File: config.mk
export PLATFORM = asap7
export DESIGN_NAME = pipe_md_sched_flat
export DESIGN_NICKNAME = d
export VERILOG_FILES = /design/src/rtl/pipe_md_sched_if.sv /design/src/rtl/pipe_md_sched.sv /design/src/flat_wrapper.sv
export SDC_FILE = /design/constraint.sdc
export NUM_CORES = 1
export LEC_CHECK = 0
export ABC_CLOCK_PERIOD_IN_PS = 480
export BUFFER_PORTS_ARGS = -buffer_cell BUFx2_ASAP7_75t_R
export CAP_MARGIN = 20
export CORE_ASPECT_RATIO = 2
export CORE_MARGIN = 2
export CORE_UTILIZATION = 30
export CORNER = WC
export CTS_CLUSTER_SIZE = 20
export DETAILED_ROUTE_END_ITERATION = 6
export SLEW_MARGIN = 20
export SYNTH_ARGS = -nofsm -noshare
export SYNTH_HDL_FRONTEND = slang
export SYNTH_SLANG_ARGS = --single-unit
File: constraint.sdc
# times in ps, capacitances in fF
create_clock -name clock -period 480 [get_ports clock]
set_clock_uncertainty 5 [all_clocks]
set_input_delay 96 -clock clock [delete_from_list [all_inputs] [get_ports clock]]
set_output_delay 96 -clock clock [all_outputs]
set_load 1 [all_outputs]
File: src/rtl/pipe_md_sched_if.sv
// Decode-side bundle between the D stage and the multiply/divide scheduler.
// Optional macro PIPE_MD_ABORT_EN adds the md_abort squash input.
interface pipe_md_sched_if;
  // D-stage instruction attributes and forwarded operands
  logic        d_valid;
  logic        d_md;
  logic        d_div;
  logic        d_sign;
  logic        d_hilo_rd;
  logic        d_hilo_wr;
  logic        ext_stall;
  logic [31:0] da;
  logic [31:0] db;
`ifdef PIPE_MD_ABORT_EN
  logic        md_abort;
`endif
  // Scheduler outputs towards the unit, HI/LO and the PC/IR enables
  logic        md_start;
  logic        md_div;
  logic        md_sign;
  logic [31:0] md_a;
  logic [31:0] md_b;
  logic        md_busy;
  logic        md_dz;
  logic        hilo_we;
  logic        md_stall;

  // Decode side drives instruction info, observes the scheduler
  modport master (
    output d_valid, d_md, d_div, d_sign, d_hilo_rd, d_hilo_wr, ext_stall, da, db,
`ifdef PIPE_MD_ABORT_EN
    output md_abort,
`endif
    input  md_start, md_div, md_sign, md_a, md_b, md_busy, md_dz, hilo_we, md_stall
  );

  // Scheduler side
  modport slave (
    input  d_valid, d_md, d_div, d_sign, d_hilo_rd, d_hilo_wr, ext_stall, da, db,
`ifdef PIPE_MD_ABORT_EN
    input  md_abort,
`endif
    output md_start, md_div, md_sign, md_a, md_b, md_busy, md_dz, hilo_we, md_stall
  );
endinterface

File: src/rtl/pipe_md_sched.sv
// Multiply/divide scheduler beside the decode stage: latches operands on
// issue, counts RUN cycles, pulses the HI/LO write strobe in WB and stalls D
// while a HI/LO consumer or another mult/div would collide.
// Optional macro PIPE_MD_ABORT_EN adds md_abort, which squashes an operation
// in flight (and any same-cycle issue).
module pipe_md_sched #(
  parameter int MUL_CYCLES = 4,
  parameter int DIV_CYCLES = 32,
  parameter int CW         = 6
) (
  input  logic           clock,
  input  logic           reset,
  pipe_md_sched_if.slave bus
);

  typedef enum logic [1:0] {IDLE, RUN, WB} state_e;

  state_e          state_q;
  logic [CW-1:0]   cnt_q;
  logic            md_start_q;
  logic            md_div_q;
  logic            md_sign_q;
  logic            md_dz_q;
  logic            hilo_we_q;
  logic [31:0]     md_a_q;
  logic [31:0]     md_b_q;

  logic            abort;
  logic            busy;
  logic            stall;
  logic            issue;

`ifdef PIPE_MD_ABORT_EN
  assign abort = bus.md_abort;
`else
  assign abort = 1'b0;
`endif

  // HI/LO stays hazardous through WB: the result is visible only after that edge
  assign busy  = (state_q != IDLE);
  assign stall = busy & bus.d_valid & (bus.d_md | bus.d_hilo_rd | bus.d_hilo_wr);
  assign issue = bus.d_valid & bus.d_md & ~bus.ext_stall & ~stall & ~abort;

  // Sequencer: state, counter, latched operands and registered strobes
  // NOTE: every register here, datapath latches included, is cleared by the
  // async reset so an interrupted operation leaves nothing behind; all state
  // updates use non-blocking assignments so the case arms see pre-edge values.
  always_ff @(posedge clock or posedge reset) begin
    if (reset) begin
      state_q    <= IDLE;
      cnt_q      <= '0;
      md_start_q <= 1'b0;
      md_div_q   <= 1'b0;
      md_sign_q  <= 1'b0;
      md_dz_q    <= 1'b0;
      hilo_we_q  <= 1'b0;
      md_a_q     <= '0;
      md_b_q     <= '0;
    end else begin
      md_start_q <= 1'b0;
      hilo_we_q  <= 1'b0;
      case (state_q)
        IDLE: begin
          if (issue) begin
            md_start_q <= 1'b1;
            md_a_q     <= bus.da;
            md_b_q     <= bus.db;
            md_div_q   <= bus.d_div;
            md_sign_q  <= bus.d_sign;
            if (bus.d_div && (bus.db == '0)) begin
              // Divide-by-zero skips RUN and writes back immediately
              md_dz_q   <= 1'b1;
              hilo_we_q <= 1'b1;
              state_q   <= WB;
            end else begin
              md_dz_q <= 1'b0;
              cnt_q   <= bus.d_div ? CW'(DIV_CYCLES - 1) : CW'(MUL_CYCLES - 1);
              state_q <= RUN;
            end
          end
        end
        RUN: begin
          if (abort) begin
            md_dz_q <= 1'b0;
            state_q <= IDLE;
          end else if (cnt_q == '0) begin
            hilo_we_q <= 1'b1;
            state_q   <= WB;
          end else begin
            cnt_q <= cnt_q - 1'b1;
          end
        end
        WB: begin
          if (abort) md_dz_q <= 1'b0;
          state_q <= IDLE;
        end
        default: state_q <= IDLE;
      endcase
    end
  end

  assign bus.md_start = md_start_q;
  assign bus.md_div   = md_div_q;
  assign bus.md_sign  = md_sign_q;
  assign bus.md_a     = md_a_q;
  assign bus.md_b     = md_b_q;
  assign bus.md_busy  = busy;
  assign bus.md_dz    = md_dz_q;
  // An abort landing in WB must still suppress that cycle's write
  assign bus.hilo_we  = hilo_we_q & ~abort;
  assign bus.md_stall = stall;

endmodule

File: src/flat_wrapper.sv
// flat-port wrapper written by rule: the top's interface ports become plain ports
module pipe_md_sched_flat 
#(
  parameter int MUL_CYCLES = 4,
  parameter int DIV_CYCLES = 32,
  parameter int CW         = 6
)
  (clock, reset, bus_d_valid, bus_d_md, bus_d_div, bus_d_sign, bus_d_hilo_rd, bus_d_hilo_wr, bus_ext_stall, bus_da, bus_db, bus_md_start, bus_md_div, bus_md_sign, bus_md_a, bus_md_b, bus_md_busy, bus_md_dz, bus_hilo_we, bus_md_stall);
  pipe_md_sched_if bus_i ();
  input  logic clock;
  input  logic reset;
  input wire logic [$bits(bus_i.d_valid)-1:0] bus_d_valid;
  input wire logic [$bits(bus_i.d_md)-1:0] bus_d_md;
  input wire logic [$bits(bus_i.d_div)-1:0] bus_d_div;
  input wire logic [$bits(bus_i.d_sign)-1:0] bus_d_sign;
  input wire logic [$bits(bus_i.d_hilo_rd)-1:0] bus_d_hilo_rd;
  input wire logic [$bits(bus_i.d_hilo_wr)-1:0] bus_d_hilo_wr;
  input wire logic [$bits(bus_i.ext_stall)-1:0] bus_ext_stall;
  input wire logic [$bits(bus_i.da)-1:0] bus_da;
  input wire logic [$bits(bus_i.db)-1:0] bus_db;
  output wire logic [$bits(bus_i.md_start)-1:0] bus_md_start;
  output wire logic [$bits(bus_i.md_div)-1:0] bus_md_div;
  output wire logic [$bits(bus_i.md_sign)-1:0] bus_md_sign;
  output wire logic [$bits(bus_i.md_a)-1:0] bus_md_a;
  output wire logic [$bits(bus_i.md_b)-1:0] bus_md_b;
  output wire logic [$bits(bus_i.md_busy)-1:0] bus_md_busy;
  output wire logic [$bits(bus_i.md_dz)-1:0] bus_md_dz;
  output wire logic [$bits(bus_i.hilo_we)-1:0] bus_hilo_we;
  output wire logic [$bits(bus_i.md_stall)-1:0] bus_md_stall;
  assign bus_i.d_valid = bus_d_valid;
  assign bus_i.d_md = bus_d_md;
  assign bus_i.d_div = bus_d_div;
  assign bus_i.d_sign = bus_d_sign;
  assign bus_i.d_hilo_rd = bus_d_hilo_rd;
  assign bus_i.d_hilo_wr = bus_d_hilo_wr;
  assign bus_i.ext_stall = bus_ext_stall;
  assign bus_i.da = bus_da;
  assign bus_i.db = bus_db;
  assign bus_md_start = bus_i.md_start;
  assign bus_md_div = bus_i.md_div;
  assign bus_md_sign = bus_i.md_sign;
  assign bus_md_a = bus_i.md_a;
  assign bus_md_b = bus_i.md_b;
  assign bus_md_busy = bus_i.md_busy;
  assign bus_md_dz = bus_i.md_dz;
  assign bus_hilo_we = bus_i.hilo_we;
  assign bus_md_stall = bus_i.md_stall;
  pipe_md_sched #(.MUL_CYCLES(MUL_CYCLES), .DIV_CYCLES(DIV_CYCLES), .CW(CW)) u_core (.clock(clock), .reset(reset), .bus(bus_i));
endmodule
File: asap7_excerpts/config.mk
# From asap7/config.mk (excerpt)
# The design's config.mk overrides what is set with ?=.
export DONT_USE_CELLS          = *x1p*_ASAP7* *xp*_ASAP7*
export DONT_USE_CELLS          += SDF* ICG*
export IO_PLACER_H             ?= M4
export IO_PLACER_V             ?= M5
export PLACE_DENSITY ?= 0.60
export MIN_ROUTING_LAYER       ?= M2
export MIN_CLK_ROUTING_LAYER   ?= M4
export MAX_ROUTING_LAYER       ?= M7
File: asap7_excerpts/tech.lef
# From asap7/lef/asap7_tech_1x_201209.lef (excerpt)
LAYER M1
  TYPE ROUTING ;
  DIRECTION VERTICAL ;
  PITCH 0.036 ;
  WIDTH 0.018 ;
END M1
LAYER M2
  TYPE ROUTING ;
  DIRECTION HORIZONTAL ;
  WIDTH 0.018 ;
  PITCH 0.045 0.036 ;
END M2
LAYER M3
  TYPE ROUTING ;
  DIRECTION VERTICAL ;
  PITCH 0.036 ;
  WIDTH 0.018 ;
END M3
LAYER M4
  TYPE ROUTING ;
  DIRECTION HORIZONTAL ;
  PITCH 0.048 ;
  WIDTH 0.024 ;
END M4
LAYER M5
  TYPE ROUTING ;
  DIRECTION VERTICAL ;
  PITCH 0.048 ;
  WIDTH 0.024 ;
END M5
LAYER M6
  TYPE ROUTING ;
  DIRECTION HORIZONTAL ;
  PITCH 0.064 ;
  WIDTH 0.032 ;
END M6
LAYER M7
  TYPE ROUTING ;
  DIRECTION VERTICAL ;
  PITCH 0.064 ;
  WIDTH 0.032 ;
  TYPE ROUTING ;
  DIRECTION VERTICAL ;
END M7
# From asap7/lef/asap7sc7p5t_28_R_1x_220121a.lef (excerpt)
SITE asap7sc7p5t
  CLASS CORE ;
  SIZE 0.054 BY 0.270 ;
END asap7sc7p5t
File: asap7_excerpts/setRC.tcl
# From asap7/setRC.tcl (excerpt)
# Resistance in kohm and capacitance in fF, per um of wire. Final timing uses extracted values instead.
set_layer_rc -layer M2 -resistance 4.62311E-02 -capacitance 1.84542E-01
set_layer_rc -layer M3 -resistance 3.63251E-02 -capacitance 1.53955E-01
set_layer_rc -layer M4 -resistance 2.03083E-02 -capacitance 1.89434E-01
set_layer_rc -layer M5 -resistance 1.93005E-02 -capacitance 1.71593E-01
set_layer_rc -layer M6 -resistance 1.18619E-02 -capacitance 1.76146E-01
set_layer_rc -layer M7 -resistance 1.25311E-02 -capacitance 1.47030E-01
set_wire_rc -signal -resistance 3.23151E-02 -capacitance 1.73323E-01
set_wire_rc -clock -resistance 5.13971E-02 -capacitance 1.44549E-01
File: asap7_excerpts/cells.lib
/* Parts of the Liberty data used for synthesis and timing (excerpt, values as in the source). It
   holds, for a selection of cell families, the type with the most instances after synthesis (run
   1). It also covers part of the worst setup path after layout (run 1). Delay tables are given for
   some arcs of that path, cut to the rows and columns near its slews and loads. The other tables
   are samples, cut to their first index points. All files have the units and conditions of the
   first. Everything else is left out. */
/* asap7/lib/NLDM/asap7sc7p5t_INVBUF_RVT_SS_nldm_220122.lib.gz */
library (asap7sc7p5t_INVBUF_RVT_SS_nldm_211120) {
  delay_model : table_lookup;
  capacitive_load_unit (1,ff);
  leakage_power_unit : "1pW";
  time_unit : "1ps";
  voltage_unit : "1V";
  nom_temperature : 100;
  nom_voltage : 0.63;
  operating_conditions (PVT_0P63V_100C) {
    process : 1;
    temperature : 100;
    voltage : 0.63;
  }
  lu_table_template (delay_template_7x7_x1) {
    variable_1 : input_net_transition;
    variable_2 : total_output_net_capacitance;
  }
  cell (BUFx2_ASAP7_75t_R) {
    area : 0.0729;
    leakage_power () {
      value : 1885.9;
    }
    pin (Y) {
      direction : output;
      function : "A";
      timing () {
        related_pin : "A";
        timing_sense : positive_unate;
        timing_type : combinational;
        cell_rise (delay_template_7x7_x1) {
          index_1 ("10, 20, 40");
          index_2 ("1.44, 2.88, 5.76");
          values ( \
            "26.3042, 31.6256, 41.1868", \
            "29.897, 35.1704, 44.8399", \
            "36.702, 41.9959, 51.6744" \
          );
        }
      }
    }
    pin (A) {
      direction : input;
      capacitance : 0.5065;
    }
  }
  cell (INVx1_ASAP7_75t_R) {
    area : 0.04374;
    leakage_power () {
      value : 707.158;
    }
    pin (Y) {
      direction : output;
      function : "!A";
    }
    pin (A) {
      direction : input;
      capacitance : 0.578766;
    }
  }
}
/* asap7/lib/NLDM/asap7sc7p5t_OA_RVT_SS_nldm_211120.lib.gz */
library (asap7sc7p5t_OA_RVT_SS_nldm_211120) {
  cell (OA21x2_ASAP7_75t_R) {
    area : 0.10206;
    leakage_power () {
      value : 2495.68;
    }
    pin (Y) {
      direction : output;
      function : "(A1 * B) + (A2 * B)";
    }
    pin (A1) {
      direction : input;
      capacitance : 0.513005;
    }
    pin (A2) {
      direction : input;
      capacitance : 0.542924;
    }
    pin (B) {
      direction : input;
      capacitance : 0.531608;
    }
  }
}
/* asap7/lib/NLDM/asap7sc7p5t_SEQ_RVT_SS_nldm_220123.lib */
library (asap7sc7p5t_SEQ_RVT_SS_nldm_220123) {
  lu_table_template (delay_template_7x7) {
    variable_1 : input_net_transition;
    variable_2 : total_output_net_capacitance;
  }
  power_lut_template (passive_power_template_7x1) {
    variable_1 : input_transition_time;
  }
  cell (DFFASRHQNx1_ASAP7_75t_R) {
    area : 0.37908;
    leakage_power () {
      value : 4004.39;
    }
    pin (QN) {
      direction : output;
      function : "IQN";
      timing () {
        related_pin : "CLK";
        timing_sense : non_unate;
        timing_type : rising_edge;
        cell_fall (delay_template_7x7) {
          index_1 ("10, 20, 40");
          index_2 ("1.44, 2.88, 5.76");
          values ( \
            "91.5516, 105.75, 126.286", \
            "95.2297, 109.433, 129.978", \
            "102.134, 116.347, 136.878" \
          );
        }
      }
    }
    pin (CLK) {
      direction : input;
      capacitance : 0.433982;
      internal_power () {
        when : "(!D * !RESETN * !SETN * !QN)";
        rise_power (passive_power_template_7x1) {
          index_1 ("5, 10, 20");
          values ( \
            "0.212268, 0.210696, 0.208206" \
          );
        }
      }
    }
    pin (D) {
      direction : input;
      capacitance : 0.527811;
    }
    pin (RESETN) {
      direction : input;
      capacitance : 0.704025;
    }
    pin (SETN) {
      direction : input;
      capacitance : 1.02641;
    }
    ff (IQN,IQNN) {
      clear : "!SETN";
      clocked_on : "CLK";
      next_state : "!D";
      preset : "!RESETN";
    }
  }
}
/* asap7/lib/NLDM/asap7sc7p5t_SIMPLE_RVT_SS_nldm_211120.lib.gz */
library (asap7sc7p5t_SIMPLE_RVT_SS_nldm_211120) {
  lu_table_template (delay_template_7x7_x1) {
    variable_1 : input_net_transition;
    variable_2 : total_output_net_capacitance;
  }
  cell (AND3x1_ASAP7_75t_R) {
    area : 0.08748;
    pin (Y) {
      direction : output;
      function : "(A * B * C)";
      timing () {
        related_pin : "B";
        timing_sense : positive_unate;
        timing_type : combinational;
        cell_rise (delay_template_7x7_x1) {
          index_1 ("40, 80");
          index_2 ("0.72, 1.44, 2.88");
          values ( \
            "42.0792, 47.922, 58.1606", \
            "49.7232, 55.8127, 66.2877" \
          );
        }
      }
    }
    pin (A) {
      direction : input;
      capacitance : 0.548668;
    }
    pin (B) {
      direction : input;
      capacitance : 0.511133;
    }
    pin (C) {
      direction : input;
      capacitance : 0.510343;
    }
  }
  cell (NAND2x2_ASAP7_75t_R) {
    area : 0.1458;
    pin (Y) {
      direction : output;
      function : "(!A) + (!B)";
      timing () {
        related_pin : "A";
        timing_sense : negative_unate;
        timing_type : combinational;
        cell_rise (delay_template_7x7_x1) {
          index_1 ("40, 80");
          index_2 ("1.44, 2.88");
          values ( \
            "26.9107, 32.4294", \
            "36.1558, 43.7543" \
          );
        }
      }
    }
    pin (A) {
      direction : input;
      capacitance : 1.79122;
    }
    pin (B) {
      direction : input;
      capacitance : 1.91095;
    }
  }
  cell (OR2x2_ASAP7_75t_R) {
    area : 0.08748;
    leakage_power () {
      value : 1874.86;
    }
    pin (Y) {
      direction : output;
      function : "(A) + (B)";
    }
    pin (A) {
      direction : input;
      capacitance : 0.473034;
    }
    pin (B) {
      direction : input;
      capacitance : 0.486821;
    }
  }
}
# [Cells and area after synthesis (run 1), for the excerpt's cell types]
[synth_cell_usage] lib_cell="INVx1" n=79 total_area_um2=3.455
[synth_cell_usage] lib_cell="DFFASRHQNx1" n=77 total_area_um2=29.189
[synth_cell_usage] lib_cell="OA21x2" n=69 total_area_um2=7.042
[synth_cell_usage] lib_cell="OR2x2" n=65 total_area_um2=5.686
[synth_cell_usage] lib_cell="BUFx2" n=14 total_area_um2=1.021
[synth_cell_usage] lib_cell="AND3x1" n=3 total_area_um2=0.262
[synth_cell_usage] lib_cell="NAND2x2" n=1 total_area_um2=0.146
[synth_cell_usage] lib_cell="types not in the excerpt (20)" n=53 total_area_um2=5.570
[synth_cell_usage] lib_cell="all cells" n=361 total_area_um2=52.371

# [Cell delays on the worst setup path of the routed design (run 1)]
# With extracted wires. A load is pins plus wire; the timer also models wire resistance, so a delay can differ from the table's value at that load.
[layout_path_start] path_type="register to output" launch_clock_arrival_ps=92.4
[layout_path_arcs] lib_cell="DFFASRHQNx1" arc="CLK -> QN" edge_in_out="rise -> fall" wire_delay_in_ps=0.0 input_slew_ps=34.7 fanout=2 output_load_fF=2.51 arc_delay_ps=110.8
[layout_path_arcs] lib_cell="NAND2x2" arc="A -> Y" edge_in_out="fall -> rise" wire_delay_in_ps=0.3 input_slew_ps=56.9 fanout=2 output_load_fF=1.52 arc_delay_ps=31.1
[layout_path_arcs] lib_cell="BUFx2" arc="A -> Y" edge_in_out="rise -> rise" wire_delay_in_ps=0.2 input_slew_ps=31.9 fanout=6 output_load_fF=4.73 arc_delay_ps=45.2
[layout_path_arcs] lib_cell="AND3x1" arc="B -> Y" edge_in_out="rise -> rise" wire_delay_in_ps=0.3 input_slew_ps=40.9 fanout=1 output_load_fF=0.59 arc_delay_ps=41.2
[layout_path_arcs] lib_cell="BUFx2" arc="A -> Y" edge_in_out="rise -> rise" wire_delay_in_ps=0.0 input_slew_ps=18.4 fanout=1 output_load_fF=1.68 arc_delay_ps=30.1
[layout_path_end] t_arrival_ps=351.8 required_ps=379.0 setup_slack_ps=27.2

==> run summary, run 1 <==
Layout area overhead: 37.19%
LEAKAGE: 678.5 nW
Worst slew margin: 0.4267
Max layer used: M5
WL/cell: 2.077 µm
Critical path's slowest cell: DFFASRHQNx1
Complex-gate fraction of the synthesized area: 0.1662
CP Buf/Inv Count: 2
XOR/XNOR Fraction of Synth Area: 0.006125
DRC violations left: 0
TritonCTS Buffers: 9
Largest family of logic cells by synthesized area: simple AND/OR/NAND/NOR gates
Max Clk Rate: 2208 MHz
DR iter-0 viols: 65
Dpl hpwl: 1233 µm
Port bufs: 143
Number of global-route vias before repair: 3,960
Die Ht: 22.68 µm
CTS Buffer Depth: 2
Die W: 13.34 µm
Worst slack at placement: 10.95 ps
Gate power share: 0.437
Crit-path max FO: 6
Final Cycle Share: 0.9434
CTS tree: done
Post-synth top area share: 0.5573
WP data arrival: 352 ps
Largest net degree at the start of global routing: 41
Drt pass-1 iters: 3
Simple-gate share of the synthesized area: 0.1823
Most common cell on crit path: BUFx2
Clock network power share: 0.142
Flops & latches, synth: 77
Row cnt: 68
N_diodes: 0
Fillcell total: 923
Initial cell density of the core: 0.3071
Internal power: 0.4653 mW
Critical Path End Type: primary output
Vias/cell: 5.449
Clock-pin slew on the worst setup and hold paths: 35 ps
Fin crit period: 452.8 ps
Nets: 661
Mapped Cells: 361
Routed Antenna Nets: 0
Max-slew violation count: 0
Max-Cap Viols: 0
Global-route wire length before repair: 2241 µm
Netlist cell types: 27
Worst skew pair latency: 93 ps
Synthesis Warnings: 1
H-tree depth: 3
Die Area: 302.7 µm²
Post-synth top cells: INVx1 (79), DFFASRHQNx1 (77), OA21x2 (69), OR2x2 (65), BUFx2 (14)
Seq. cell area: 29.19 µm²
Type of the most critical hold path: in2async
Setup TNS Final: 0 ps
Placer Congestion: 0.5691
Post-Synthesis Mean Instance Area: 0.1451 µm²
Sw frac: 0.3067
Worst-margin pin slew: 183.5 ps
Seq pwr share: 0.421
Critical path's top delay family: flip-flops
Most common cell in the netlist: INVx1
Gr usage total: 0.06055
Outcome: complete, no violations
Async SR Flop Fraction: 1.000
Post-Syn Area: 52.37 µm²
PwrDens: 9355 nW/µm²
Fraction of final layout cells with drive strength greater than 1: 0.5379
Delay of the slowest critical-path stage: 111 ps
Data required, critical path: 379 ps
Final global-route overflow total: 0
Multi-input logic area: 18.57 µm²
Top Ports: 144
Switch Pwr: 0.2062 mW
CP cell instances: NAND2x2 -> BUFx2 -> AND3x1 -> BUFx2
DP Cell Count: 712
VDD IR max: 2355 µV
Core area: 170.5 µm²
Critical Path Start Type: flip-flop
DRT Wirelength: 1514 µm
Top FF cell, synth: DFFASRHQNx1
DR WL M3: 786 µm
Final Hold Viols: 0
Unrepaired setup endpoints after global routing: no
M4 routed WL: 110 µm
Vias: 3,972
Clk root buf: BUFx4
Clock Sink Count: 77
WL M2: 456 µm
Register area share after synthesis: 0.5573
Post-synthesis adder-cell area fraction: 0
Critical path class: reg2out
Setup ws final: 27.15 ps
Cts repair resizes: 0
Final setup vio count: 0
Cell taking the most area after synthesis: DFFASRHQNx1
Area contributors post-synth: DFFASRHQNx1 (56%), OA21x2 (13%), OR2x2 (11%)
Finished Layout Cells: 729
-- sequential cells by signal, indices dropped and copies added (netlist names) --
register,cells
u_core.hilo_we_q,1
u_core.bus.md_sign,1
u_core.bus.md_start,1
u_core.bus.md_dz,1
u_core.cnt_q,6
u_core.bus.md_div,1
u_core.bus.md_b,32
u_core.state_q,2
u_core.bus.md_a,32
-- stage by stage --
step	power [mW]	util	area, µm²	hold slack [ps]
6_report	0.6722	0.4213	71.85	36.34
5_1_grt	0.7016	0.4213	71.85	34.81
4_1_cts	0.6815	0.4209	71.78	35.45
3_5_place_dp	0.5861	0.4110	70.09	99.18
3_3_place_gp	0.5833	0.4110	70.09	94.68
2_1_floorplan	0.4685	-	55.70	90.01
-- what timing repair did --
item,CTS,global route
setup endpoints to repair,0,1
endpoints found under the hold margin,0,0
hold buffers,0,0
setup buffers,0,1
-- per-layer routing --
layer,track usage,up-vias
M4,0.02251,101
M3,0.1311,234
M2,0.09905,2126
M5,0.04265,0
M1,-,1511
M7,0,-
M6,0,0
-- kinds of logic (layout without fill, tap and decap cells) --
family,after synthesis,after routing
AO/OA/AOI/OAI,83,83
other,1,77
buffers and inverters,94,250
flip-flops,77,77
XOR/XNOR,2,2
AND/OR/NAND/NOR,104,104
-- cells in the final DEF, fill, tap and decap left out, types with 2 or more instances in the layout --
master and count:
NOR2x1 2, BUFx3 4, BUFx10 2, INVx1 77
OA22x2 3, OA211x2 3, OR3x1 6, INVx3 2
OAI21x1 2, BUFx6f 2, DFFASRHQNx1 77, NAND2x1 7
OR2x2 65, BUFx4 9, AND3x1 3, AO21x1 3
OA21x2 69, OR4x1 10, OR5x1 6, BUFx2 153
TIEHIx1 77
-- path summary, 6_finish.rpt --
| kind | startpoint | endpoint | slack, ps | depth (start not counted) |
|---|---|---|---|---|
| max in group asynchronous | reset | u_core.bus.md_b[19]$_DFFE_PP0P_ | 296 | 3 |
| min in group clock | bus_da[2] | u_core.bus.md_a[2]$_DFFE_PP0P_ | 51 | 3 |
| min | reset | u_core.bus.md_b[8]$_DFFE_PP0P_ | 36 | 2 |
| min reg2reg | u_core.cnt_q[1]$_DFFE_PP0P_ | u_core.cnt_q[1]$_DFFE_PP0P_ | 98 | 1 |
| max | u_core.state_q[1]$_DFFE_PP0P_ | bus_md_stall | 27 | 4 |
| max reg2reg | u_core.state_q[1]$_DFFE_PP0P_ | u_core.bus.md_b[18]$_DFFE_PP0P_ | 49 | 5 |
-- power groups by stage --
stage	logic, mW	clock network [mW]	registers (mW)
detailed placement	0.298	0	0.288
global route	0.313	0.102	0.287
finish	0.294	0.0952	0.283
CTS	0.300	0.0975	0.284
floorplan	0.182	0	0.286
global placement	0.296	0	0.288
-- worst reg2reg max path: stages, from the launching register on --
cell and delay [ps]:
DFFASRHQNx1 111, NAND2x2 31, OR3x1 62, BUFx2 95, OR2x2 66, OA21x2 32
-- cell type report --
cell class	instances	area share
timing repair buffer	155	0.1607
tap	136	0.05519
inverter	79	0.04890
clock buffer	16	0.02354
sequential	77	0.4063
multi-input combinational	189	0.2585
tie	77	0.04688
Note: power is estimated with default switching activity, not from simulation.
==> inputs of run 2 (changes only) <==
ABC_CLOCK_PERIOD_IN_PS = 570   (was 480)
clock period = 570 ps   (was 480 ps; I/O delays follow)
==> run 2 against run 1 <==
  * Routed wire length shrank 0.13%
  * Total power shrank 17%
  * Largest power group unchanged
  * Critical path depth grew 2
  * Cell count shrank 0.96%
  * Critical endpoint is now u_core.cnt_q[5]$_DFFE_PP0P_
==> run summary, run 2 (synthesis results as in run 1) <==
Outcome: complete, no violations (unchanged)
Setup TNS Final: 0 ps (unchanged)
Initial cell density of the core: 0.3071 (unchanged)
Critical path class: reg2reg (was reg2out)
DRC violations left: 0 (unchanged)
Final setup vio count: 0 (unchanged)
M4 routed WL: 118 µm (was 110 µm)
Max-Cap Viols: 0 (unchanged)
DR iter-0 viols: 84 (was 65)
Critical Path Start Type: flip-flop (unchanged)
Die Ht: 22.68 µm (unchanged)
Total chip power: 0.5610 mW (was 0.6722 mW)
Delay of the slowest critical-path stage: 118 ps (was 111 ps)
Global-route wire length before repair: 2240 µm (was 2241 µm)
Number of global-route vias before repair: 3,973 (was 3,960)
Critical Path End Type: flip-flop (was primary output)
Vias/cell: 5.546 (was 5.449)
Dpl hpwl: 1217 µm (was 1233 µm)
Most common cell on crit path: OAI21x1 (was BUFx2)
Most common cell after layout, fill and taps aside: BUFx2 (unchanged)
Drt pass-1 iters: 4 (was 3)
CTS Buffer Depth: 2 (unchanged)
CTS tree: done (unchanged)
Die Area: 302.7 µm² (unchanged)
H-tree depth: 3 (unchanged)
Clk root buf: BUFx4 (unchanged)
Top Ports: 144 (unchanged)
DP Cell Count: 706 (was 712)
Worst slew margin: 0.3414 (was 0.4267)
Critical path's slowest cell: DFFASRHQNx1 (unchanged)
Commonest non-fill, non-tap cells in the layout: BUFx2 (145), INVx1 (77), DFFASRHQNx1 (77), TIEHIx1 (77), OA21x2 (69) (was BUFx2 (153), INVx1 (77), DFFASRHQNx1 (77), TIEHIx1 (77), OA21x2 (69))
Dpl cell area: 69.65 µm² (was 70.09 µm²)
Switch Pwr: 0.1753 mW (was 0.2062 mW)
Setup Fix Bufs, Post-CTS: 0 (unchanged)
Layout area overhead: 36.14% (was 37.19%)
Max-slew violation count: 0 (unchanged)
CP cell instances: NAND2x2 -> OR3x1 -> BUFx6f -> OAI21x1 -> OAI21x1 -> AO32x1 (was NAND2x2 -> BUFx2 -> AND3x1 -> BUFx2)
DRT Wirelength: 1512 µm (was 1514 µm)
DR WL M3: 752 µm (was 786 µm)
Unrepaired setup endpoints after global routing: no (unchanged)
Worst-margin pin slew: 210.7 ps (was 183.5 ps)
Final instance area: 71.30 µm² (was 71.85 µm²)
Gr usage total: 0.06016 (was 0.06055)
Final Hold Viols: 0 (unchanged)
Port bufs: 143 (unchanged)
Hold_ws: 61.17 ps (was 36.34 ps)
Vias: 4,004 (was 3,972)
WP data arrival: 555 ps (was 352 ps)
Die W: 13.34 µm (unchanged)
Clock network power share: 0.139 (was 0.142)
Placer Congestion: 0.5740 (was 0.5691)
CP Buf/Inv Count: 1 (was 2)
Reg-to-Reg Start: u_core.state_q[1]$_DFFE_PP0P_ (unchanged)
WL/cell: 2.094 µm (was 2.077 µm)
Critical path's top delay family: compound AO/OA/AOI/OAI gates (was flip-flops)
Row cnt: 68 (unchanged)
Routed Antenna Nets: 0 (unchanged)
VDD IR max: 1779 µV (was 2355 µV)
Type of the most critical hold path: in2async (unchanged)
Cts repair resizes: 0 (unchanged)
N_diodes: 0 (unchanged)
Internal power: 0.3851 mW (was 0.4653 mW)
Worst skew pair latency: 94 ps (was 93 ps)
Clock-pin slew on the worst setup and hold paths: 36 ps (was 35 ps)
Finished Layout Cells: 722 (was 729)
Clock Sink Count: 77 (unchanged)
Crit-path max FO: 69 (was 6)
Sw frac: 0.3124 (was 0.3067)
Gate power share: 0.434 (was 0.437)
TritonCTS Buffers: 9 (unchanged)
Worst Setup SP: u_core.state_q[1]$_DFFE_PP0P_ (unchanged)
PwrDens: 7869 nW/µm² (was 9355 nW/µm²)
Seq pwr share: 0.427 (was 0.421)
Final Cycle Share: 0.8702
WL M2: 460 µm (was 456 µm)
Core area: 170.5 µm² (unchanged)
Largest net degree at the start of global routing: 70 (was 41)
Final global-route overflow total: 0 (unchanged)
Fin crit period: 496.0 ps
Max Clk Rate: 2016 MHz
Post-cts hold buffer count: 0 (unchanged)
Data required, critical path: 629 ps (was 379 ps)
Nets: 654 (was 661)
LEAKAGE: 669.4 nW (was 678.5 nW)
Fraction of final layout cells with drive strength greater than 1: 0.5324 (was 0.5379)
==> run 2: stage by stage <==
step                utilization  setup WS [ps]
global route             0.4181          55.41
CTS                      0.4181          71.45
global placement         0.4084          62.98
detailed placement       0.4084          54.76
finish                   0.4181          73.97
floorplan                     -          94.00
==> run 2: final timing paths <==
path / endpoint / slack, ps / cells after the start
max: u_core.cnt_q[5]$_DFFE_PP0P_ / 74 / 6
min: u_core.bus.md_a[12]$_DFFE_PP0P_ / 61 / 2
max reg2reg: u_core.cnt_q[5]$_DFFE_PP0P_ / 74 / 6
min reg2reg: u_core.bus.md_dz$_DFFE_PP0P_ / 97 / 2
max in group asynchronous: u_core.bus.md_a[4]$_DFFE_PP0P_ / 335 / 3
min in group clock: u_core.bus.md_a[0]$_DFFE_PP0P_ / 67 / 3
==> run 2: final cells by class <==
class                      instances  area [µm²]
fill                             915       99.23
sequential                        77       29.19
multi-input combinational        189       18.57
timing repair buffer             148       11.04
tap                              136       3.966
inverter                          79       3.514
tie                               77       3.368
clock buffer                      13       1.414
clock inverter                     3      0.2333
==> run 2: metal layers <==
layer | vias to the layer above | global-route usage | share of wire
M1 | 1497 | - | -
M2 | 2131 | 0.1009 | 0.30
M3 | 263 | 0.1261 | 0.50
M4 | 109 | 0.02147 | 0.078
M5 | 4 | 0.04622 | 0.12
M6 | 0 | 0 | 0
M7 | - | 0 | 0
==> run 2: worst register-to-register path, stage by stage, from the launching register on <==
cell and delay, ps:
DFFASRHQNx1 118, NAND2x2 49, OR3x1 50, BUFx6f 78, OAI21x1 63, OAI21x1 46, AO32x1 57
==> run 2: power groups by stage <==
stage | registers, mW | clock network, mW | logic (mW)
final | 0.240 | 0.0780 | 0.243
after floorplan | 0.241 | 0 | 0.153
after global routing | 0.243 | 0.0836 | 0.259
after detailed placement | 0.244 | 0 | 0.247
after CTS | 0.240 | 0.0791 | 0.249
after global placement | 0.243 | 0 | 0.245
==> inputs of run 3 (changes only) <==
RECOVER_POWER = 50   (was unset)
==> run 3 against run 2 <==
  * The run now ends with max-slew violations unresolved
  * Cell count unchanged
  * Hold slack improved by 5.9 ps
  * Via count increased by 0.27%
  * Register-to-register slack got worse by 23 ps
  * Setup slack got worse by 23 ps
  * Combinational power about the same
  * Fmax decreased by 4.4%
  * Routed wire length increased by 0.13%
==> run summary, run 3 (synthesis results as in run 1) <==
Crit-path max FO: 23 (was 69)
Worst slew margin: -0.8794 (was 0.3414)
Dpl cell area: 69.65 µm² (unchanged)
VDD IR max: 1780 µV (was 1779 µV)
Worst skew pair latency: 94 ps (about the same)
Unrepaired setup endpoints after global routing: no (unchanged)
Number of global-route vias before repair: 3,973 (unchanged)
Clock-pin slew on the worst setup and hold paths: 36 ps (about the same)
CTS tree: done (unchanged)
Worst-margin pin slew: 601.4 ps (was 210.7 ps)
Commonest non-fill, non-tap cells in the layout: BUFx2 (147), INVx1 (79), DFFASRHQNx1 (77), TIEHIx1 (77), OA21x2 (69) (was BUFx2 (145), INVx1 (77), DFFASRHQNx1 (77), TIEHIx1 (77), OA21x2 (69))
Vias/cell: 5.561 (was 5.546)
CP Buf/Inv Count: 2 (was 1)
Die W: 13.34 µm (unchanged)
LEAKAGE: 665.3 nW (was 669.4 nW)
Routed Antenna Nets: 0 (unchanged)
Most common cell after layout, fill and taps aside: BUFx2 (unchanged)
CP cell instances: NAND2x2 -> OR3x1 -> INVx1 -> BUFx5 -> OA21x2 (was NAND2x2 -> OR3x1 -> BUFx6f -> OAI21x1 -> OAI21x1 -> AO32x1)
Fin crit period: 518.6 ps (was 496.0 ps)
Reg-to-Reg Start: u_core.state_q[1]$_DFFE_PP0P_ (unchanged)
Final instance area: 71.18 µm² (was 71.30 µm²)
Global-route wire length before repair: 2240 µm (unchanged)
Fillcell total: 919 (was 915)
Vias: 4,015 (was 4,004)
Critical Path Start Type: flip-flop (unchanged)
Layout area overhead: 35.91% (was 36.14%)
Critical path's top delay family: buffers and inverters (was compound AO/OA/AOI/OAI gates)
Max-slew violation count: 46 (was 0)
Seq. cell area: 29.19 µm² (unchanged)
Clk root buf: BUFx4 (unchanged)
Multi-input logic area: 18.57 µm² (unchanged)
Gr usage total: 0.06016 (unchanged)
Final setup vio count: 0 (unchanged)
Drt pass-1 iters: 4 (unchanged)
TritonCTS Buffers: 9 (unchanged)
Die Area: 302.7 µm² (unchanged)
Max Clk Rate: 1928 MHz (was 2016 MHz)
Nets: 654 (unchanged)
Worst Hold Launch: bus_da[0]
WP data arrival: 576 ps (was 555 ps)
Final Hold Viols: 0 (unchanged)
Cts repair resizes: 0 (unchanged)
DRT Wirelength: 1514 µm (was 1512 µm)
Type of the most critical hold path: in2reg (was in2async)
Largest net degree at the start of global routing: 70 (unchanged)
Core area: 170.5 µm² (unchanged)
WL M2: 462 µm (was 460 µm)
H-tree depth: 3 (unchanged)
Die Ht: 22.68 µm (unchanged)
DRC violations left: 0 (unchanged)
Post-cts hold buffer count: 0 (unchanged)
Max-Cap Viols: 0 (unchanged)
DR WL M3: 753 µm (was 752 µm)
Worst Setup SP: u_core.state_q[1]$_DFFE_PP0P_ (unchanged)
Row cnt: 68 (unchanged)
WL/cell: 2.097 µm (was 2.094 µm)
Outcome: complete, but fails checks (was complete, no violations)
Critical Path End Type: flip-flop (unchanged)
Setup Fix Bufs, Post-CTS: 0 (unchanged)
Clock Sink Count: 77 (unchanged)
Data required, critical path: 628 ps (was 629 ps)
Final Cycle Share: 0.9099 (was 0.8702)
Fraction of final layout cells with drive strength greater than 1: 0.5290 (was 0.5324)
Failing checks: max-slew violations
Critical path class: reg2reg (unchanged)
Delay of the slowest critical-path stage: 128 ps (was 118 ps)
Setup TNS Final: 0 ps (unchanged)
Hold_ws: 67.12 ps (was 61.17 ps)
N_diodes: 0 (unchanged)
Final global-route overflow total: 0 (unchanged)
Placer Congestion: 0.5740 (unchanged)
Top Ports: 144 (unchanged)
DR iter-0 viols: 81 (was 84)
Dpl hpwl: 1217 µm (unchanged)
Port bufs: 143 (unchanged)
Initial cell density of the core: 0.3071 (unchanged)
M4 routed WL: 117 µm (was 118 µm)
CTS Buffer Depth: 2 (unchanged)
PwrDens: 7885 nW/µm² (was 7869 nW/µm²)
Critical path's slowest cell: INVx1 (was DFFASRHQNx1)
-- run 3: final timing paths --
kind	endpoint	cells after the start	slack (ps)
worst max-delay path	u_core.bus.md_a[31]$_DFFE_PP0P_	5	51
worst min-delay path	u_core.bus.md_a[0]$_DFFE_PP0P_	3	67
worst max register to register	u_core.bus.md_a[31]$_DFFE_PP0P_	5	51
worst min register to register	u_core.bus.md_dz$_DFFE_PP0P_	2	97
max in group asynchronous	u_core.bus.md_a[4]$_DFFE_PP0P_	3	101
min in group asynchronous	u_core.bus.md_a[12]$_DFFE_PP0P_	2	181
-- run 3: layout make-up --
| class | count | share of cell area |
|---|---|---|
| inverter | 79 | 0.04855 |
| tie | 77 | 0.04732 |
| tap | 136 | 0.05571 |
| timing repair buffer | 148 | 0.1542 |
| multi-input combinational | 189 | 0.2610 |
| clock buffer | 13 | 0.01987 |
| sequential | 77 | 0.4101 |
| clock inverter | 3 | 0.003277 |
-- run 3: routing by layer --
layer  vias up  GRT usage
M3         269     0.1261
M1        1497          -
M5           4    0.04622
M6           0          0
M4         109    0.02147
M7           -          0
M2        2136     0.1009
-- run 3: worst min-delay path, delay by kind of cell --
kind	cells	cell delay (ps)
compound gates	1	24
simple gates	1	33
buf+inv	1	23
-- run 3: power by group --
group | switching, mW | internal [mW] | total (mW)
registers | 0.0224 | 0.217 | 0.240
logic | 0.111 | 0.132 | 0.243
clock network | 0.0421 | 0.0359 | 0.0780
-- run 3: stage by stage --
step / power [mW] / cells / utilization / setup WS [ps]
2_1_floorplan: 0.3946 / 437 / - / 94.00
5_1_grt: 0.5858 / 722 / 0.4174 / 30.88
3_5_place_dp: 0.4906 / 706 / 0.4084 / 54.76
3_3_place_gp: 0.4879 / 706 / 0.4084 / 62.98
4_1_cts: 0.5679 / 722 / 0.4181 / 71.45
6_report: 0.5612 / 722 / 0.4174 / 51.37
